File: src/rtl/csa_accum_pipe.sv
// csa_accum_pipe: two-stage packet accumulator.
//   S1 compresses N unsigned W-bit operands per beat into carry-save sum/carry
//   vectors (3:2 compressors only, no carry-propagate adder).
//   S2 resolves the vectors with one adder into an S-bit accumulator and
//   publishes the packet total on the last beat.
// Optional feature: define CSA_ACCUM_OVF_EN to build a sticky per-packet
// overflow flag on ovf; without it ovf is tied low.
//
// Handshake (valid/ready): a beat transfers on a rising edge where
// in_valid && in_ready; a result transfers where out_valid && out_ready.
// in_ready depends only on out_valid/out_ready (never on in_valid), and a
// held result (out_valid && !out_ready) keeps sum/ovf stable and freezes the
// whole pipeline.
module csa_accum_pipe #(
  parameter int N = 9,
  parameter int W = 4,
  parameter int E = 3,
  parameter int A = 4,
  localparam int S = W + E + A
) (
  input  logic             clk,
  input  logic             rst,
  input  logic             in_valid,
  output logic             in_ready,
  input  logic             in_last,
  input  logic [W*N-1:0]   a,
  output logic             out_valid,
  input  logic             out_ready,
  output logic [S-1:0]     sum,
  output logic             ovf
);

  // Carry-save vectors are sized so a full beat total is exact even when E
  // is configured below clog2(N); the beat value then never aliases.
  localparam int EB = (E > $clog2(N)) ? E : $clog2(N);
  localparam int VW = W + EB;

  logic          w_stall;
  logic [VW-1:0] w_csa_s;
  logic [VW-1:0] w_csa_c;
  logic [VW-1:0] w_op;
  logic [VW-1:0] w_xor;
  logic [VW-1:0] w_beat;
  logic [S-1:0]  w_beat_ext;
  logic [S-1:0]  w_acc_next;

  logic          r_s1_valid;
  logic          r_s1_last;
  logic [VW-1:0] r_s1_sum;
  logic [VW-1:0] r_s1_carry;
  logic [S-1:0]  r_acc;
  logic [S-1:0]  r_sum;
  logic          r_out_valid;

  assign w_stall   = r_out_valid & ~out_ready;
  assign in_ready  = ~w_stall;
  assign out_valid = r_out_valid;
  assign sum       = r_sum;

  // 3:2 compressor chain: fold each further operand into the (sum, carry) pair.
  always_comb begin
    w_op    = '0;
    w_xor   = '0;
    w_csa_s = VW'(a[W-1:0]);
    w_csa_c = VW'(a[2*W-1:W]);
    for (int k = 2; k < N; k++) begin
      w_op    = VW'(a[k*W +: W]);
      w_xor   = w_csa_s ^ w_csa_c ^ w_op;
      w_csa_c = ((w_csa_s & w_csa_c) | (w_csa_s & w_op) | (w_csa_c & w_op)) << 1;
      w_csa_s = w_xor;
    end
  end

  // Beat value resolved at vector width, then zero-extended to the accumulator.
  assign w_beat     = r_s1_sum + r_s1_carry;
  assign w_beat_ext = S'(w_beat);

`ifdef CSA_ACCUM_OVF_EN
  logic [S:0] w_add;
  logic       r_ovf_acc;
  logic       r_ovf;

  assign w_add      = {1'b0, r_acc} + {1'b0, w_beat_ext};
  assign w_acc_next = w_add[S-1:0];
  assign ovf        = r_ovf;

  // Sticky carry-out tracker; published with the packet total, cleared with acc.
  always_ff @(posedge clk) begin
    if (rst) begin
      r_ovf_acc <= 1'b0;
      r_ovf     <= 1'b0;
    end else if (!w_stall && r_s1_valid) begin
      if (r_s1_last) begin
        r_ovf     <= r_ovf_acc | w_add[S];
        r_ovf_acc <= 1'b0;
      end else begin
        r_ovf_acc <= r_ovf_acc | w_add[S];
      end
    end
  end
`else
  assign w_acc_next = r_acc + w_beat_ext;
  assign ovf        = 1'b0;
`endif

  // S1 register: capture compressed vectors of the beat offered this cycle.
  always_ff @(posedge clk) begin
    if (rst) begin
      r_s1_valid <= 1'b0;
      r_s1_last  <= 1'b0;
      r_s1_sum   <= '0;
      r_s1_carry <= '0;
    end else if (!w_stall) begin
      r_s1_valid <= in_valid;
      r_s1_last  <= in_valid & in_last;
      r_s1_sum   <= w_csa_s;
      r_s1_carry <= w_csa_c;
    end
  end

  // S2 accumulator: add each beat, restart from zero after the last beat.
  always_ff @(posedge clk) begin
    if (rst) begin
      r_acc <= '0;
    end else if (!w_stall && r_s1_valid) begin
      r_acc <= r_s1_last ? '0 : w_acc_next;
    end
  end

  // Result register: load on a last beat, otherwise drop once consumed.
  always_ff @(posedge clk) begin
    if (rst) begin
      r_sum       <= '0;
      r_out_valid <= 1'b0;
    end else if (!w_stall) begin
      if (r_s1_valid && r_s1_last) begin
        r_sum       <= w_acc_next;
        r_out_valid <= 1'b1;
      end else begin
        r_out_valid <= 1'b0;
      end
    end
  end

endmodule

File: config.mk
export PLATFORM = ihp-sg13g2
export DESIGN_NAME = csa_accum_pipe
export DESIGN_NICKNAME = d
export VERILOG_FILES = /design/src/rtl/csa_accum_pipe.sv
export SDC_FILE = /design/constraint.sdc
export NUM_CORES = 1
export LEC_CHECK = 0
export ABC_AREA = 1
export BUFFER_PORTS_ARGS = -buffer_cell sg13g2_buf_4
export CAP_MARGIN = 20
export CORE_ASPECT_RATIO = 1.2
export CORE_MARGIN = 20
export CORE_UTILIZATION = 50
export DETAILED_ROUTE_END_ITERATION = 16
export GPL_TIMING_DRIVEN = 0
export PLACE_DENSITY = 0.72
export REMOVE_ABC_BUFFERS = 1
export SYNTH_ARGS = -nofsm -noshare
export SYNTH_HDL_FRONTEND = slang
export SYNTH_SLANG_ARGS = --single-unit
File: constraint.sdc
create_clock -name clk -period 4.74 [get_ports clk]
set_input_delay 0 -clock clk [delete_from_list [all_inputs] [get_ports clk]]
set_output_delay 0 -clock clk [all_outputs]
set_load 0.01 [all_outputs]
==> results of run 1 <==
==> synthesized netlist by cell type <==
master,number,share of area (%)
and2_1,2,0.34
xor2_1,22,6.0
nor2b_2,2,0.48
inv_1,46,4.7
a22oi_1,1,0.20
a21o_2,1,0.27
nand3_1,20,3.4
or2_1,4,0.68
inv_2,1,0.14
a221oi_1,1,0.27
nor2_1,10,1.4
nand3b_1,1,0.24
dfrbpq_1,38,35
nand2b_1,11,1.9
buf_4,2,0.54
xnor2_1,33,9.0
tiehi,1,0.14
tielo,1,0.14
o21ai_1,31,5.3
nand2b_2,4,1.1
buf_1,11,1.5
a21oi_2,2,0.54
nand2_2,12,2.5
nor2_2,6,1.2
a21oi_1,49,8.3
nor2b_1,10,1.7
nand2_1,93,13
a21o_1,2,0.48
==> cell families after synthesis <==
kind of cell           count (synthesis)  synth area share, %
AND/OR/NAND/NOR                      175                27.52
AO/OA/AOI/OAI                         87                15.39
buffers and inverters                 60                6.880
XOR/XNOR                              55                14.99
flip-flops                            38                34.95
other                                  2               0.2725
==> timing repair <==
| action | CTS | global route |
|---|---|---|
| endpoints found under the hold margin | 7 | 0 |
| hold buffers | 5 | 0 |
| resized for setup | 0 | 0 |
==> placed cells by master (no fill, tap or decap), types with 10 or more instances in the layout <==
cell / synthesis / routed
o21ai_1: 31 / 31
nand2b_1: 11 / 11
nor2b_1: 10 / 10
a21oi_1: 49 / 49
buf_1: 11 / 18
xor2_1: 22 / 22
nand2_2: 12 / 12
xnor2_1: 33 / 33
dfrbpq_1: 38 / 38
tiehi: 1 / 38
nand2_1: 93 / 93
buf_4: 2 / 62
nand3_1: 20 / 20
nor2_1: 10 / 10
inv_1: 46 / 48
==> state kept, by name, summed over array words and instances (netlist names) <==
| signal | flops |
|---|---|
| r_s1_last | 1 |
| r_acc | 11 |
| r_s1_carry | 6 |
| sum | 11 |
| r_s1_valid | 1 |
| r_s1_sum | 7 |
| out_valid | 1 |
==> worst min-delay path by stage <==
stage	slack, ns	endpoint	cells past startpoint
2_1_floorplan	0.05	out_valid	1
3_3_place_gp	0.18	r_s1_carry[1]	3
3_5_place_dp	0.18	r_s1_carry[1]	3
4_1_cts	0.04	r_s1_sum[3]	5
5_1_grt	0.04	r_s1_sum[3]	5
6_report	0.04	r_s1_sum[3]	5
==> routing by layer <==
layer   global-route usage [%]  share of wire [%]  vias up
Metal4                       0                1.8        0
Metal2                   16.94                 59     1046
Metal1                       -                  -     1531
Metal3                   8.857                 40       34
Metal5                       0                  0        -
==> layout make-up <==
type | count | area, µm²
sequential | 38 | 1862
fill | 563 | 3651
clock buffer | 9 | 130.6
inverter | 47 | 257.6
multi-input combinational | 317 | 3084
tie | 39 | 283.0
timing repair buffer | 76 | 981.6
clock inverter | 2 | 10.89
==> metrics by stage <==
stage | utilization [%] | setup WS, ns
after floorplan | - | 2.884
after detailed placement | 62.25 | 2.724
after CTS | 64.42 | 2.712
after global placement | 60.97 | 2.181
after global routing | 64.42 | 2.435
final | 64.42 | 2.717
==> critical path, cell delays in order (launching register included) <==
cell and delay [ns]:
dfrbpq_1 0.19, xor2_1 0.14, xnor2_1 0.14, xor2_1 0.16, inv_1 0.05, o21ai_1 0.13, a21oi_1 0.13, o21ai_1 0.17
nand2_1 0.08, o21ai_1 0.07, nand2_1 0.07, o21ai_1 0.09, nand2_2 0.09, a21oi_2 0.09, nand2_1 0.07, xnor2_1 0.10
nand2_1 0.07, a21oi_1 0.07
==> power breakdown <==
group | switching [µW] | total, µW | internal (µW)
Clock | 71.3 | 142 | 70.7
Sequential | 23.0 | 522 | 499
Combinational | 225 | 422 | 197
Total | 319 | 1090 | 768
==> flow_summary_export.csv, run 1 <==
group,metric,value,unit
run_status,status,"completed",
placed_design,gp_congestion,0.5299,
min_path,hp-start,"a[35]",
sta,clock_skew,0.001186,ns
sta,hold_viol,0,
clock_tree,cts_root_buf,"buf_4",
placed_design,dp_hpwl,7543,µm
min_path,min_path_type,"in2reg",
clock_tree,clk_pin_slew_worst_paths,0.04,ns
placed_design,placed_cell_area,6387,µm²
synthesis,ys_seq_elements,38,
floorplanning,tap_cells,0,
global_route,grt_pass1_vias,2626,
floorplanning,die-area,20550,µm²
floorplanning,start_util,51.92,%
global_route,grt_util_all_layers,6.213,%
setup_path,cp_max_fo,2,
routing,ant_nets,0,
placed_design,numPortBuffers,53,
setup_path,endpoint_kind,"register",
global_route,antenna_found_initial,0,
global_route,grt_max_degree,9,
floorplanning,die_y,153.1,µm
clock_tree,clkLatencyLatePin,0.23,ns
pwr,total_power,1087,µW
layout,stdcell_count,528,
layout,antenna_cells,0,
sta,finalSetupViolations,0,
routing,avgRoutedWirePerCell,16.87,µm
layout,final_nets,569,
job,cap_violations,0,
synthesis,synth_warnings,1,
global_route,grt_pass1_wl,14820,µm
synthesis,synth_cell_types,28,
routing,wl_metal4,159,µm
sta,fanout_violations,0,
setup_path,rr_endpoint,"r_acc[10]",
global_route,overflow,0,
setup_path,endpoint,"r_acc[10]",
layout,synthToLayoutAreaGrowth,24.08,%
clock_tree,cts_setup_buffers,0,
synthesis,synthCells,417,
sta,relSlewSlack,90.97,%
pwr,power_leakage,0.2606,µW
sta,period_share,42.67,%
clock_tree,cts_tree,"done",
routing,via_count,2611,
setup_path,startpoint,"r_s1_carry[2]",
setup_path,critPathKind,"reg2reg",
sta,period_needed,2.023,ns
setup_path,required,4.84,ns
sta,maxSlewViolCount,0,
layout,drive_gt1_share,17.05,%
sta,fmax,494.4,MHz
pwr,ir_drop,2292,µV
synthesis,netlist_area,5327,µm²
clock_tree,cts_sinks,38,
floorplanning,rows,29,
routing,viasPerCell,4.945,
routing,first_pass_iters,4,
clock_tree,clockBufferDepth,2,
placed_design,place_inst,512,
sta,fin_setup_tns,0,ns
clock_tree,htree_levels,3,
pwr,power_density,164.4,nW/µm²
setup_path,r2r_cells,17,
sta,rsz0062_at_grt,"false",
setup_path,crit_arrival,2.13,ns
clock_tree,cts-buffers-inserted,9,
synthesis,yosysSeqAreaShare,34.95,%
routing,dr_wl_metal3,3530,µm
floorplanning,coreArea,10260,µm²
routing,wl_metal2,5216,µm
synthesis,syn_area_per_cell,12.77,µm²
sta,whs,0.04177,ns
floorplanning,die_w,134.2,µm
routing,drc,0,
routing,wirelength,8905,µm
floorplanning,ios,55,
setup_path,reg2reg_slack,2.72,ns
setup_path,rr_startpoint,"r_s1_carry[2]",
layout,fin_area,6610,µm²
sta,worstMarginPinSlew,0.2264,ns
routing,drt_iter0_drc,82,
setup_path,critPathLaunchType,"register",
No activity file was read; power rests on OpenSTA's default activity.
==> run 2, diff against run 1 <==
==> constraint.sdc (replaced) <==
create_clock -name clk -period 1.9 [get_ports clk]
set_input_delay 0 -clock clk [delete_from_list [all_inputs] [get_ports clk]]
set_output_delay 0 -clock clk [all_outputs]
set_load 0.01 [all_outputs]
==> flow_summary_export.csv, run 2 (same netlist as run 1, synthesis figures left out) <==
group,metric,value,unit
global_route,grt_pass1_vias,2671,
layout,antenna_cells,0,
routing,first_pass_iters,4,
pwr,switchingPower,837.8,µW
placed_design,dp_hpwl,7543,µm
sta,hold_viol,0,
layout,fill_cells,556,
sta,worstMarginPinSlew,0.2298,ns
routing,viasPerCell,4.917,
setup_path,crit_arrival,2.08,ns
sta,relSlewSlack,90.84,%
global_route,grt_max_degree,9,
global_route,grt_pass1_wl,15140,µm
run_status,failed_checks,"negative setup slack",
setup_path,critPathLaunchType,"register",
placed_design,numPortBuffers,53,
floorplanning,coreArea,10260,µm²
pwr,p_clk_share,12.6,%
floorplanning,rows,29,
pwr,power_density,416.8,nW/µm²
layout,final_nets,585,
sta,fmax,505.9,MHz
clock_tree,clkLatencyLatePin,0.23,ns
routing,wirelength,9243,µm
min_path,min_path_type,"in2reg",
floorplanning,start_util,51.92,%
setup_path,endpoint_kind,"register",
placed_design,place_inst,512,
sta,fanout_violations,0,
floorplanning,tap_cells,0,
clock_tree,cts-buffers-inserted,9,
sta,clock_skew,0.001659,ns
global_route,grt_util_all_layers,6.342,%
routing,avgRoutedWirePerCell,16.99,µm
floorplanning,die-area,20550,µm²
layout,stdcell_count,544,
clock_tree,cts_sinks,38,
sta,period_share,104.0,%
routing,drt_iter0_drc,120,
clock_tree,htree_levels,3,
routing,ant_nets,0,
pwr,power_leakage,0.2535,µW
global_route,overflow,0,
setup_path,critPathKind,"reg2reg",
pwr,switching_share,29.78,%
routing,drc,0,
clock_tree,cts_tree,"done",
pwr,power_frac_seq,46.4,%
sta,maxSlewViolCount,0,
clock_tree,clk_pin_slew_worst_paths,0.04,ns
job,cap_violations,0,
sta,period_needed,1.977,ns
setup_path,cp_max_fo,2,
layout,drive_gt1_share,17.65,%
setup_path,required,2.01,ns
clock_tree,cts_root_buf,"buf_4",
placed_design,gp_congestion,0.5299,
pwr,ir_drop,7669,µV
layout,final_cell_mix,"90 x nand2_1, 62 x buf_4, 48 x inv_1",
pwr,combPwrFrac,41.0,%
run_status,status,"finished with violations",
clock_tree,clockBufferDepth,2,
sta,rsz0062_at_grt,"true",
floorplanning,die_y,153.1,µm
layout,layout_commonest_cell,"nand2_1",
layout,synthToLayoutAreaGrowth,26.70,%
pwr,intPower,1975,µW
floorplanning,die_w,134.2,µm
global_route,antenna_found_initial,0,
sta,fin_ws,-0.07665,ns
floorplanning,ios,55,
sta,finalSetupViolations,6,
routing,via_count,2675,
placed_design,dpl_worst_slack,-0.1163,ns
-- run 2: cell count changes in the layout (fill, tap and decap cells not counted), sizes merged --
cell,before,now
buf,80,96
-- run 2: worst paths after layout --
kind,start,end,slack (ns),cells past startpoint
setup / recovery,r_s1_sum[2],r_acc[8],-0.08,18
hold / removal,rst,r_s1_carry[6],0.04,3
setup reg to reg,r_s1_sum[2],r_acc[8],-0.08,18
hold reg to reg,r_acc[8],r_acc[8],0.31,2
-- run 2: metrics by stage --
| step | area, µm² | hold slack [ns] | TNS [ns] | utilization, % | power (µW) |
|---|---|---|---|---|---|
| final | 6750 | 0.03893 | -0.2862 | 65.78 | 2813 |
| after global routing | 6750 | 0.03669 | -1.987 | 65.78 | 2997 |
| after CTS | 6717 | 0.03597 | -0.0004878 | 65.46 | 2795 |
| after detailed placement | 6387 | 0.1828 | -0.3237 | 62.25 | 2366 |
| after global placement | 6256 | 0.1796 | -11.19 | 60.97 | 2316 |
| after floorplan | 5487 | 0.05272 | 0 | - | 2166 |
-- run 2: what timing repair did --
action,CTS,global route
gates resized for setup,3,3
setup buffers,13,5
hold buffers,5,0
pin swaps,10,11
endpoints found under the setup margin,6,8
hold endpoints to repair,7,0
-- run 2: cell type report --
type | instances | area [µm²] | share of cell area [%]
inverters | 47 | 257.6 | 3.817
flip-flops and latches | 38 | 1863 | 27.61
clock inverters | 2 | 10.89 | 0.1613
tie cells | 39 | 283.0 | 4.194
repair buffers | 92 | 1098 | 16.26
clock buffers | 9 | 130.6 | 1.935
multi-input cells | 317 | 3106 | 46.02
-- run 2: power by group through the flow --
stage | Sequential, µW | Clock (µW) | Combinational, µW
2_1_floorplan | 1310 | 0 | 860
3_3_place_gp | 1310 | 0 | 1000
3_5_place_dp | 1320 | 0 | 1050
4_1_cts | 1300 | 359 | 1130
5_1_grt | 1310 | 391 | 1290
6_report | 1310 | 354 | 1150
-- run 2: worst max-delay path: stages, from the launching register on --
cell and delay (ns):
dfrbpq_1 0.20, xor2_1 0.15, xnor2_1 0.13, xor2_1 0.16, inv_1 0.06, o21ai_1 0.13
a21oi_2 0.10, o21ai_1 0.13, nand2_1 0.07, o21ai_1 0.06, nand2_1 0.07, o21ai_1 0.08
nand2_2 0.10, buf_1 0.08, buf_1 0.06, nand2_1 0.04, xnor2_1 0.10, nand2_1 0.07
a21oi_1 0.06
-- run 2: metal layers --
| layer | wire length (µm) | vias up | share of wire, % | track usage [%] |
|---|---|---|---|---|
| Metal1 | - | 1561 | - | - |
| Metal2 | 5340 | 1071 | 58 | 17.41 |
| Metal3 | 3601 | 43 | 39 | 8.910 |
| Metal4 | 300 | 0 | 3.2 | 0.04540 |
| Metal5 | 0 | - | 0 | 0 |
==> run 3, diff against run 2 <==
==> constraint.sdc (replaced) <==
create_clock -name clk -period 1.9 [get_ports clk]
set_input_delay 0.095 -clock clk [delete_from_list [all_inputs] [get_ports clk]]
set_output_delay 0.095 -clock clk [all_outputs]
set_load 0.01 [all_outputs]
==> flow_summary_export.csv, run 3 (same netlist as run 1, synthesis figures left out) <==
group,metric,value,unit
setup_path,endpoint,"r_acc[8]",
job,cap_violations,0,
routing,avgRoutedWirePerCell,17.10,µm
placed_design,dpl_worst_slack,-0.1163,ns
placed_design,dp_hpwl,7543,µm
routing,drc,0,
setup_path,startpoint,"r_s1_sum[2]",
floorplanning,start_util,51.92,%
pwr,power_density,420.6,nW/µm²
layout,antenna_cells,0,
setup_path,rr_endpoint,"r_acc[8]",
run_status,failed_checks,"negative setup slack",
routing,first_pass_iters,4,
routing,wirelength,9234,µm
layout,final_cell_mix,"89 x nand2_1, 62 x buf_4, 48 x inv_1",
floorplanning,die-area,20550,µm²
clock_tree,cts_root_buf,"buf_4",
sta,fmax,506.0,MHz
sta,hold_viol,0,
routing,drt_iter0_drc,104,
floorplanning,tap_cells,0,
clock_tree,clockBufferDepth,2,
min_path,min_path_type,"in2reg",
setup_path,reg2reg_slack,-0.08,ns
placed_design,numPortBuffers,53,
routing,via_count,2666,
floorplanning,ios,55,
sta,fin_setup_tns,-0.2844,ns
setup_path,r2r_cells,18,
floorplanning,rows,29,
sta,period_needed,1.976,ns
global_route,grt_max_degree,9,
clock_tree,cts-buffers-inserted,9,
global_route,grt_pass1_vias,2639,
clock_tree,cts_sinks,38,
setup_path,rr_startpoint,"r_s1_sum[2]",
setup_path,critPathLaunchType,"register",
setup_path,cp_max_fo,2,
setup_path,required,2.01,ns
sta,finalSetupViolations,6,
setup_path,crit_arrival,2.08,ns
global_route,grt_pass1_wl,14990,µm
sta,fin_ws,-0.07634,ns
clock_tree,clkLatencyLatePin,0.23,ns
sta,rsz0062_at_grt,"true",
sta,clock_skew,0.001464,ns
routing,viasPerCell,4.937,
floorplanning,coreArea,10260,µm²
sta,relSlewSlack,90.83,%
clock_tree,cts_tree,"done",
sta,fanout_violations,0,
layout,final_nets,581,
pwr,power_leakage,0.2564,µW
global_route,antenna_found_initial,0,
routing,ant_nets,0,
layout,synthToLayoutAreaGrowth,25.37,%
floorplanning,die_w,134.2,µm
sta,maxSlewViolCount,0,
layout,drive_gt1_share,17.96,%
clock_tree,clk_pin_slew_worst_paths,0.04,ns
layout,layout_commonest_cell,"nand2_1",
sta,period_share,104.0,%
setup_path,critPathKind,"reg2reg",
sta,worstMarginPinSlew,0.2299,ns
clock_tree,htree_levels,3,
run_status,status,"finished with violations",
placed_design,gp_congestion,0.5299,
pwr,ir_drop,7670,µV
layout,final_util,65.09,%
floorplanning,die_y,153.1,µm
global_route,overflow,0,
setup_path,endpoint_kind,"register",
global_route,grt_util_all_layers,6.293,%
==> run 3: metal layers <==
layer   vias to the layer above  wire [µm]  GRT usage [%]
Metal3                       49       3600          8.788
Metal1                     1553          -              -
Metal5                        -          0              0
Metal2                     1064       5354          17.34
Metal4                        0        280        0.04540
==> run 3: worst min-delay path by stage <==
stage,start,to,depth (start not counted)
after detailed placement,a[32],r_s1_carry[1],3
after global placement,a[32],r_s1_carry[1],3
after global routing,a[32],r_s1_carry[1],3
final,a[32],r_s1_carry[1],3
after floorplan,rst,out_valid,1
after CTS,a[32],r_s1_carry[1],3
==> run 3: repair_timing <==
action | CTS | global route
hold buffers | 0 | 0
setup buffers | 13 | 6
pin swaps | 10 | 11
resized for setup | 3 | 4
endpoints found under the setup margin | 6 | 10
==> run 3: cell type report <==
type / count / area, µm²
fill: 560 / 3582
multi-input combinational: 317 / 3110
sequential: 38 / 1863
timing repair buffer: 88 / 1023
tie: 39 / 283.0
inverter: 47 / 257.6
clock buffer: 9 / 130.6
clock inverter: 2 / 10.89
==> run 3: stage by stage <==
stage          instance area [µm²]  cells  hold slack (ns)  total power [µW]
3_5_place_dp                  6387    512           0.2778              2366
2_1_floorplan                 5487    441           0.1477              2166
3_3_place_gp                  6256    494           0.2746              2316
5_1_grt                       6679    540          0.02719              2992
6_report                      6679    540          0.04159              2809
4_1_cts                       6635    536          0.03857              2788
==> run 3: worst max-delay path, stage by stage (launching register included) <==
cell      delay, ns
dfrbpq_1       0.20
xor2_1         0.15
xnor2_1        0.13
xor2_1         0.16
inv_1          0.06
o21ai_1        0.13
a21oi_2        0.10
o21ai_1        0.13
nand2_1        0.07
o21ai_1        0.06
nand2_1        0.07
o21ai_1        0.08
nand2_2        0.10
buf_1          0.08
buf_1          0.06
nand2_1        0.04
xnor2_1        0.10
nand2_1        0.07
a21oi_1        0.06
==> run 3: report_power, final <==
group | internal, µW | switching [µW]
clock | 176 | 177
combinational | 548 | 601
sequential | 1250 | 59.3
